**config.mk**
```make
export PLATFORM = ihp-sg13g2
export DESIGN_NAME = mux81_rr_sched
export DESIGN_NICKNAME = d
export VERILOG_FILES = /design/src/rtl/mux_sched_pkg.sv /design/src/rtl/mux81.sv /design/src/rtl/mux81_rr_pick8.sv /design/src/rtl/mux81_rr_sched.sv
export SDC_FILE = /design/constraint.sdc
export NUM_CORES = 1
export LEC_CHECK = 0
export ABC_AREA = 1
export BUFFER_PORTS_ARGS = -buffer_cell sg13g2_buf_2
export CORE_UTILIZATION = 57
export DETAILED_ROUTE_END_ITERATION = 8
export GPL_ROUTABILITY_DRIVEN = 0
export PLACE_DENSITY_LB_ADDON = 0.05
export SYNTH_ARGS = -nofsm -noshare
export SYNTH_HDL_FRONTEND = slang
export SYNTH_HIERARCHICAL = 1
export SYNTH_SLANG_ARGS = --single-unit
```
**constraint.sdc**
```tcl
create_clock -name clk -period 3.8 [get_ports clk]
set_clock_uncertainty 0.1 [all_clocks]
set_input_delay 0.76 -clock clk [delete_from_list [all_inputs] [get_ports clk]]
set_output_delay 0.76 -clock clk [all_outputs]
set_load 0.02 [all_outputs]
```
**src/rtl/mux_sched_pkg.sv**
```systemverilog
// Shared types and sizes for the round-robin 8:1 mux scheduler.
package mux_sched_pkg;
    typedef enum logic {IDLE = 1'b0, GRANT = 1'b1} state_t;
    localparam int NCH  = 8;
    localparam int SELW = 3;
    localparam int CNTW = 4;
endpackage

```
**src/rtl/mux81.sv**
```systemverilog
// Plain 8:1 single-bit multiplexer, select {s2,s1,s0}.
module mux81 (
    input  logic i0,
    input  logic i1,
    input  logic i2,
    input  logic i3,
    input  logic i4,
    input  logic i5,
    input  logic i6,
    input  logic i7,
    input  logic s2,
    input  logic s1,
    input  logic s0,
    output logic y
);
    always_comb begin
        case ({s2, s1, s0})
            3'd0:    y = i0;
            3'd1:    y = i1;
            3'd2:    y = i2;
            3'd3:    y = i3;
            3'd4:    y = i4;
            3'd5:    y = i5;
            3'd6:    y = i6;
            default: y = i7;
        endcase
    end
endmodule

```
**src/rtl/mux81_rr_pick8.sv**
```systemverilog
// Rotating-priority picker: first set request scanning ptr, ptr+1, ... mod 8.
module rr_pick8
    import mux_sched_pkg::*;
(
    input  logic [NCH-1:0]  req,
    input  logic [SELW-1:0] ptr,
    output logic [SELW-1:0] idx,
    output logic            any
);
    logic [2*NCH-1:0] dbl;
    logic [NCH-1:0]   rot;
    logic [SELW-1:0]  off;

    // Rotate so that bit 0 of rot is channel ptr, then take the lowest set bit.
    always_comb begin
        dbl = {req, req} >> ptr;
        rot = dbl[NCH-1:0];
        off = '0;
        for (int k = NCH - 1; k >= 0; k--) begin
            if (rot[k]) off = SELW'(k);
        end
        idx = ptr + off;
        any = |req;
    end
endmodule

```
**src/rtl/mux81_rr_sched.sv**
```systemverilog
// Round-robin scheduler sharing one 8:1 bit mux among eight requesters,
// streaming the granted channel's bit over valid/ready with bounded bursts.
module mux81_rr_sched
    import mux_sched_pkg::*;
#(
    parameter int BURST_LEN = 4
) (
    input  logic       clk,
    input  logic       rst_n,
    input  logic [7:0] req,
    input  logic [7:0] din,
    input  logic       y_ready,
    output logic [2:0] sel,
    output logic [7:0] gnt,
    output logic       y,
    output logic       y_valid,
    output logic       busy
);
    localparam logic [CNTW-1:0] LAST_CNT = CNTW'(BURST_LEN - 1);

    state_t          state;
    logic [SELW-1:0] ptr;
    logic [CNTW-1:0] cnt;
    logic [SELW-1:0] ptr_nxt;
    logic [SELW-1:0] pick_idx;
    logic            pick_any;
    logic            accept;
    logic            release_gnt;

    assign busy        = (state == GRANT);
    assign y_valid     = busy && req[sel];
    assign accept      = y_valid && y_ready;
    assign release_gnt = busy && (!req[sel] || (accept && cnt == LAST_CNT));
    // Re-arbitration on release must already see the rotated pointer.
    assign ptr_nxt     = release_gnt ? sel + 3'd1 : ptr;

    rr_pick8 u_pick (
        .req (req),
        .ptr (ptr_nxt),
        .idx (pick_idx),
        .any (pick_any)
    );

    mux81 u_mux (
        .i0 (din[0]),
        .i1 (din[1]),
        .i2 (din[2]),
        .i3 (din[3]),
        .i4 (din[4]),
        .i5 (din[5]),
        .i6 (din[6]),
        .i7 (din[7]),
        .s2 (sel[2]),
        .s1 (sel[1]),
        .s0 (sel[0]),
        .y  (y)
    );

    always_ff @(posedge clk or negedge rst_n) begin
        if (!rst_n) begin
            state <= IDLE;
            ptr   <= '0;
            cnt   <= '0;
            sel   <= '0;
            gnt   <= '0;
        end else begin
            ptr <= ptr_nxt;
            if (state == IDLE || release_gnt) begin
                if (pick_any) begin
                    state <= GRANT;
                    sel   <= pick_idx;
                    gnt   <= 8'b1 << pick_idx;
                    cnt   <= '0;
                end else begin
                    state <= IDLE;
                    gnt   <= '0;
                end
            end else if (accept) begin
                cnt <= cnt + 1'b1;
            end
        end
    end
endmodule

```
==> flow_summary.ini, run 1 <==
[run_status]
status = completed

[critical_path]
cp_common_cell = nand2_1
critPathTopFamily = simple AND/OR/NAND/NOR gates
crit_buf_inv = 3
critPathCaptureType = flop
r2r_slack_ns = 0.82
worstSetupEndpoint = gnt[7]
timing.rr.start = sel[0]
cp_slowest_stage_delay_ns = 0.24
crit_slowest_cell = buf_1
cp.arrival_ns = 3.21
rr_endpoint = gnt[7]
path_depth = 28
crit_start = req[1]
crit_required_ns = 3.76
path_max_fanout = 8
reg2reg_depth = 27
path_class = in2reg
cp-start-kind = primary input

[final_layout]
final_core_util_pct = 68.00
layout_commonest_cell = nand2_1
regArea_um2 = 930.8
fillers = 266
drive_gt1_share_pct = 20.72
num-nets-final = 324
syn2layout_area_growth_pct = 11.27
multi_input_area_um2 = 1693
finalNonFillerCells = 304
diodes = 0
layout_common_cells = 84 x nand2_1, 41 x nand3_1, 34 x inv_1

[global_route]
grt_first_pass_wirelength_um = 8330
gr-usage-all-layers_pct = 6.349
grt_pass1_vias = 1582
grt_overflow = 0
antenna_found_initial = 0
grt_max_degree = 9

[sta]
slew_violations = 0
period_needed_ns = 3.246
setup_viol = 0
tightest_slew_ns = 0.3595
whs_ns = 0.1980
clock.fmax_mhz = 308.0
rsz0062_at_grt = no
drv_fanout = 0
timing.final.crit_share_pct = 85.43
fin_setup_tns_ns = 0
maxSlewHeadroom_pct = 85.66
finalHoldViolations = 0

[drt]
wirelength_um = 5105
vias = 1593
firstDrtPassIters = 4
wire_per_inst_um = 16.79
drt_iter0_markers = 68
drc = 0
ant_nets = 0
viasPerCell = 5.240

[floorplanning]
fp.dieW_um = 107.5
core_area_um2 = 4899
num_rows = 18
tap_cells = 0
chipHeight_um = 107.5
dieArea_um2 = 11550
initial_core_util_pct = 61.11
io_pins = 33

[clock_tree]
cts_made_buffers = 5
cts_hold_buf = 0
h-tree-depth = 2
ctsResizeCount = 0
clk_latency_ns = 0.18
cts_tree = done
clk_pin_slew_worst_paths_ns = 0.04
cts_num_sinks = 19
cts_buffer_depth = 2
cts_root_buffer = buf_4
post-cts-setup-buffer-count = 0

[synthesis]
ys_seq_area_share_pct = 31.09
synth_nets = 278
synth_area_per_cell_um2 = 11.56
ys_types = 29
ys_seq_elements = 19
syn_inst = 259
ys_warn_count = 5
synth_area_um2 = 2994

[placed_design]
portBuffers = 32
hpwl_um = 4253
dp.cells = 298

[job]
max-cap-violations = 0

[hold_path]
hold_class = reg2reg
-- how the worst min path moves through the flow --
stage                 from  depth (start not counted)  slack, ns  endpoint
CTS                 gnt[7]                          2       0.21    gnt[7]
detailed placement  gnt[4]                          2       0.19    gnt[4]
finish              gnt[4]                          2       0.20    gnt[4]
global placement    gnt[6]                          2       0.18    gnt[6]
floorplan           cnt[1]                          2       0.19    cnt[1]
global route        gnt[7]                          2       0.22    gnt[7]
-- worst reg2reg max path: stages, from the launching register on --
cell and delay [ns]:
dfrbpq_1 0.23, buf_1 0.19, inv_8 0.05, nand3_1 0.04
nand3_1 0.07, nor2b_1 0.09, nor2_2 0.07, a21oi_1 0.18
nor2_1 0.07, a21oi_1 0.20, buf_1 0.24, nand2_1 0.11
nand3_1 0.06, nand2_1 0.10, nand2_1 0.05, nand2_1 0.06
nand2_1 0.06, nand2_1 0.06, nand2_2 0.04, nand2b_2 0.05
xnor2_1 0.09, nand3_1 0.15, nand2_1 0.06, nand2_1 0.05
nand2_1 0.05, nor2b_1 0.20, nand2_1 0.09, nand2_1 0.05
-- synth_stat cells (all sizes together) --
| library cell | number | area, µm² |
|---|---|---|
| a21oi | 8 | 78.02 |
| nand4 | 2 | 21.77 |
| xnor2 | 6 | 87.09 |
| dfrbpq | 19 | 930.8 |
| buf | 6 | 125.2 |
| a21o | 2 | 25.40 |
| or2 | 1 | 9.072 |
| nand2b | 6 | 59.88 |
| nand3 | 41 | 372.0 |
| o21ai | 7 | 63.50 |
| inv | 39 | 244.9 |
| nand2 | 97 | 751.2 |
| nor4 | 2 | 21.77 |
| nor2b | 5 | 48.99 |
| nor3 | 4 | 36.29 |
| and2 | 2 | 19.96 |
| nor2 | 12 | 97.98 |
-- cell families after synthesis --
group	synth area share, %
AOI/OAI and AO/OA	5.576
xor gates and xnor gates	2.909
buffers and inverters	12.36
DFF	31.09
and+or+nand+nor	48.06
-- flip-flops by register name, summed over array words and instances (netlist names) --
signal,flops
gnt,8
cnt,4
ptr,3
sel,3
busy,1
-- layer usage --
| layer | wire length (µm) | global-route usage (%) | share of wire [%] | vias to the layer above |
|---|---|---|---|---|
| Metal5 | 0 | 0 | 0 | - |
| Metal3 | 2196 | 10.35 | 43 | 17 |
| Metal2 | 2853 | 15.67 | 56 | 660 |
| Metal1 | - | - | - | 916 |
| Metal4 | 55 | 0 | 1.1 | 0 |
-- through the flow --
stage / setup WS (ns) / instance area, µm²
3_5_place_dp: 0.4087 / 3253
4_1_cts: 0.5973 / 3331
3_3_place_gp: 0.4425 / 3253
5_1_grt: 0.1797 / 3331
2_1_floorplan: 0.8896 / 2994
6_report: 0.5538 / 3331
-- area by class of cell --
type	instances	share of cell area, %
flip-flops and latches	19	27.94
clock buffers	5	2.179
inverters	39	7.353
clock inverters	1	0.1634
repair buffers	45	11.55
multi-input cells	195	50.82
Power of run 1 is not shown: default switching activity piles up to over one toggle a cycle in this logic, so the estimate is an artifact.
==> run 2: changes to the inputs <==
--- a/config.mk
+++ b/config.mk
@@ -10,7 +10,7 @@
 export CORE_UTILIZATION = 57
 export DETAILED_ROUTE_END_ITERATION = 8
 export GPL_ROUTABILITY_DRIVEN = 0
-export PLACE_DENSITY_LB_ADDON = 0.05
+export PLACE_DENSITY = 0.82
 export SYNTH_ARGS = -nofsm -noshare
 export SYNTH_HDL_FRONTEND = slang
 export SYNTH_HIERARCHICAL = 1
==> run 2 against run 1 <==
Global-route usage rose by 0.27 points. Register-to-register slack got worse by 0.08 ns. Via count rose by 2.6%. Critical path depth fell by 1. First-iteration DRC count rose by 7.4%. Wire length rose by 2.3%. Fmax fell by 2.1%. Design area did not move. Die area did not move.
==> flow_summary.ini, run 2 (same netlist as run 1, synthesis figures left out) <==
[final_layout]
layout_commonest_cell = nand2_1
largest_reg_flops = 8
largest_register = gnt
reg.largest.list = gnt: 8 flops, cnt: 4 flops
drive_gt1_share_pct = 20.72
syn2layout_area_growth_pct = 11.27
num-nets-final = 324
diodes = 0
layout_common_cells = 84 x nand2_1, 41 x nand3_1, 34 x inv_1

[critical_path]
cp_common_cell = nand2_1
crit_required_ns = 3.77
critPathTopFamily = simple AND/OR/NAND/NOR gates
reg2reg_depth = 27
critPathCaptureType = flop
path_depth = 27
crit_slowest_cell = buf_1
cp-start-kind = primary input
path_class = in2reg
cp_slowest_stage_delay_ns = 0.25
crit_buf_inv = 3
cp.arrival_ns = 3.28
path_max_fanout = 8

[sta]
fin_setup_tns_ns = 0
tightest_slew_ns = 0.3300
setup_viol = 0
rsz0062_at_grt = no
finalHoldViolations = 0
slew_violations = 0
drv_fanout = 0
period_needed_ns = 3.315
maxSlewHeadroom_pct = 86.84
timing.final.crit_share_pct = 87.24
clock.fmax_mhz = 301.6

[placed_design]
portBuffers = 32
hpwl_um = 4340

[drt]
wire_per_inst_um = 17.17
firstDrtPassIters = 4
vias = 1635
wirelength_um = 5221
viasPerCell = 5.378
metal2Wirelength_um = 2958
route.metal4.wl_um = 89
drt_iter0_markers = 73
ant_nets = 0
wl_metal3_um = 2171
drc = 0

[clock_tree]
h-tree-depth = 2
cts_hold_buf = 0
cts_buffer_depth = 2
clk_pin_slew_worst_paths_ns = 0.04
ctsResizeCount = 0
cts_tree = done
cts_made_buffers = 5
cts_num_sinks = 19
post-cts-setup-buffer-count = 0
cts_root_buffer = buf_4
clk_latency_ns = 0.19

[global_route]
gr-usage-all-layers_pct = 6.617
antenna_found_initial = 0
grt_overflow = 0
grt_pass1_vias = 1585
grt_first_pass_wirelength_um = 8712
grt_max_degree = 9

[hold_path]
hold_class = reg2reg
hold_depth = 2

[floorplanning]
initial_core_util_pct = 61.11
io_pins = 33
core_area_um2 = 4899
num_rows = 18
fp.dieW_um = 107.5
dieArea_um2 = 11550
tap_cells = 0
chipHeight_um = 107.5

[run_status]
status = completed

[job]
max-cap-violations = 0
-- run 2: layer usage --
metal / share of wire, % / vias up / global-route usage, %
Metal5: 0.019 / - / 0
Metal4: 1.7 / 2 / 0
Metal3: 42 / 32 / 9.766
Metal2: 57 / 682 / 17.67
Metal1: - / 919 / -
-- run 2: cell type report --
type                       instances  area [µm²]
fill                             276        1568
clock buffer                       5       72.58
timing repair buffer              45       384.7
multi-input combinational        195        1693
inverter                          39       244.9
clock inverter                     1       5.443
sequential                        19       930.8
-- run 2: path summary, 6_finish.rpt --
path                              from     end  slack, ns
worst max register to register  sel[1]  gnt[4]       0.74
max in group asynchronous        rst_n  sel[0]       2.39
worst min-delay path            gnt[5]  gnt[5]       0.20
worst min register to register  gnt[5]  gnt[5]       0.20
worst max-delay path            req[0]  gnt[4]       0.48
min in group asynchronous        rst_n  cnt[0]       0.68
-- run 2: worst min-delay path: cells and delay by family, from the launching register on --
| kind | cells | cell delay [ns] |
|---|---|---|
| flops | 1 | 0.18 |
| simple gates | 2 | 0.08 |
-- run 2: through the flow --
stage,setup slack [ns],area (µm²),utilization [%],cells,hold WS (ns)
after detailed placement,0.3028,3253,66.41,298,0.1856
after global routing,0.1350,3331,68.00,304,0.2137
after global placement,0.4388,3253,66.41,298,0.1821
after floorplan,0.8896,2994,-,259,0.1906
after CTS,0.4803,3331,68.00,304,0.1963
final,0.4848,3331,68.00,304,0.1989
Power of run 2 is left out for the same reason.
==> run 3: changes to the inputs <==
--- a/config.mk
+++ b/config.mk
@@ -5,12 +5,12 @@
 export SDC_FILE = /design/constraint.sdc
 export NUM_CORES = 1
 export LEC_CHECK = 0
-export ABC_AREA = 1
 export BUFFER_PORTS_ARGS = -buffer_cell sg13g2_buf_2
-export CORE_UTILIZATION = 57
+export CORE_MARGIN = 20
+export CORE_UTILIZATION = 58
 export DETAILED_ROUTE_END_ITERATION = 8
 export GPL_ROUTABILITY_DRIVEN = 0
-export PLACE_DENSITY = 0.82
+export PLACE_DENSITY = 0.83
 export SYNTH_ARGS = -nofsm -noshare
 export SYNTH_HDL_FRONTEND = slang
 export SYNTH_HIERARCHICAL = 1
==> run 3 against run 2 <==
Flip-flop and latch count unchanged. Count of clock-buffer cells in the layout unchanged. Synthesized cell count down 19%. Non-clock buffer count up 8. Critical path depth down 9. Fmax down 4.1%. Register-to-register slack worse by 0.05 ns. Core utilization down 0.62 points. Global-route usage up 0.48 points. Final cell count down 15%. Critical endpoint unchanged. Highest routed layer is now Metal4.
==> flow_summary.ini, run 3 <==
[critical_path]
path_max_fanout = 8
crit_required_ns = 3.76
cp.arrival_ns = 3.42
path_class = in2reg
cp-start-kind = primary input
critPathCaptureType = flop

[synthesis]
synthMuxAreaShare_pct = 25.42
yosysTopAreaCell = dfrbpq_1
netlist_top_cells_count = 21 x nor2_1, 20 x mux2_1, 19 x dfrbpq_1
ys_types = 35
ys_warn_count = 5
synth_top_area_share_pct = 28.41
synth_area_per_cell_um2 = 15.68
synth_comb_area_leader = multiplexers
ys_seq_area_share_pct = 28.41
synth_area_leaders = dfrbpq_1 28%, mux2_1 11%, mux2_2 8.5%
synth_area_um2 = 3277
synth_nets = 228
yosys.area_share.simple_pct = 23.81
synth-main-ff-cell = dfrbpq_1
synth_compound_area_share_pct = 12.40
syn_inst = 209
yosys.cell_count.top_type = nor2_1
ys_seq_elements = 19
synth-xor-area-share_pct = 2.215

[global_route]
gr-usage-all-layers_pct = 7.098
grt_max_degree = 9
antenna_found_initial = 0
grt_first_pass_wirelength_um = 10470
grt_pass1_vias = 1682
grt_overflow = 0

[final_layout]
syn2layout_area_growth_pct = 10.58
diodes = 0
fillers = 264
layout_commonest_cell = buf_2
design_area_um2 = 3623
layout_common_cells = 38 x buf_2, 21 x nor2_1, 20 x mux2_1
final_core_util_pct = 67.38
largest_register = gnt
num-nets-final = 278
drive_gt1_share_pct = 25.19
reg.largest.list = gnt: 8 flops, cnt: 4 flops
largest_reg_flops = 8

[clock_tree]
cts_buffer_depth = 2
clk_latency_ns = 0.18
clk_pin_slew_worst_paths_ns = 0.04
cts_made_buffers = 5
cts_tree = done
cts_num_sinks = 19
h-tree-depth = 2
cts_root_buffer = buf_4
ctsResizeCount = 0

[drt]
vias = 1656
wire_per_inst_um = 25.59
wirelength_um = 6601
drc = 0
viasPerCell = 6.419
ant_nets = 0
firstDrtPassIters = 4
drt_iter0_markers = 81

[sta]
tightest_slew_ns = 0.2993
finalHoldViolations = 0
fin_setup_tns_ns = 0
slew_violations = 0
period_needed_ns = 3.457
drv_fanout = 0
maxSlewHeadroom_pct = 88.06
rsz0062_at_grt = no
clock.fmax_mhz = 289.2
setup_viol = 0
timing.final.crit_share_pct = 90.98

[placed_design]
place_area_um2 = 3529
hpwl_um = 5228
portBuffers = 32

[run_status]
status = completed

[floorplanning]
fp.dieW_um = 115.2
chipHeight_um = 115.2
tap_cells = 0
io_pins = 33
dieArea_um2 = 13260
core_area_um2 = 5378
num_rows = 19
initial_core_util_pct = 60.93

[job]
max-cap-violations = 0

[hold_path]
hold_class = reg2reg
==> run 3: cell count changes after synthesis, sizes merged, moves of 7 or more <==
cell,before,now
nor2b,5,13
mux2,0,34
o21ai,7,14
nand3,41,3
nor2,12,21
inv,39,9
nand2,97,12
==> run 3: worst max-delay path: stages <==
cell	delay (ns)
buf_2	0.10
mux2_1	0.13
mux4_1	0.22
nand2b_1	0.05
and2_1	0.13
mux2_1	0.19
buf_2	0.11
buf_1	0.13
xor2_1	0.11
a221oi_1	0.13
or3_1	0.21
a221oi_1	0.30
a21o_1	0.18
o21ai_1	0.05
a221oi_1	0.22
nand2_1	0.17
nor3_1	0.11
mux2_2	0.12
==> run 3: path summary, 6_finish.rpt <==
kind,from,to,slack [ns],cells past startpoint
worst max-delay path,req[5],gnt[4],0.34,18
worst min-delay path,cnt[0],cnt[0],0.24,2
worst max register to register,sel[1],gnt[4],0.69,17
worst min register to register,cnt[0],cnt[0],0.24,2
max in group asynchronous,rst_n,cnt[2],2.61,2
min in group asynchronous,rst_n,cnt[0],0.68,1
==> run 3: layer usage <==
metal	track usage (%)	vias up	routed length, µm
Metal1	-	864	-
Metal2	18.39	751	3580
Metal3	10.91	41	2809
Metal4	0	0	211
Metal5	0	-	0
==> run 3: layout make-up <==
| type | instances | area, µm² | area share (%) |
|---|---|---|---|
| clock inverter | 1 | 5.443 | 0.1502 |
| timing repair buffer | 53 | 469.9 | 12.97 |
| clock buffer | 5 | 72.58 | 2.003 |
| multi-input combinational | 171 | 2092 | 57.74 |
| inverter | 9 | 52.62 | 1.452 |
| sequential | 19 | 930.8 | 25.69 |
==> run 3: what timing repair did <==
item	CTS	global route
hold buffers	0	0
setup buffers	0	2
setup endpoints to repair	0	1
==> run 3: cell families after synthesis <==
| family | after synthesis |
|---|---|
| buffers and inverters | 19 |
| AND/OR/NAND/NOR | 88 |
| XOR/XNOR | 5 |
| flip-flops | 19 |
| AO/OA/AOI/OAI | 39 |
| multiplexers | 39 |
==> run 3: through the flow <==
| step | hold slack [ns] | instances | worst slack, ns |
|---|---|---|---|
| CTS | 0.2436 | 256 | 0.2972 |
| global route | 0.2517 | 258 | 0.1109 |
| floorplan | 0.1978 | 209 | 0.6157 |
| global placement | 0.2266 | 250 | 0.2145 |
| finish | 0.2414 | 258 | 0.3426 |
| detailed placement | 0.2299 | 250 | 0.1182 |
Power of run 3 is left out for the same reason.
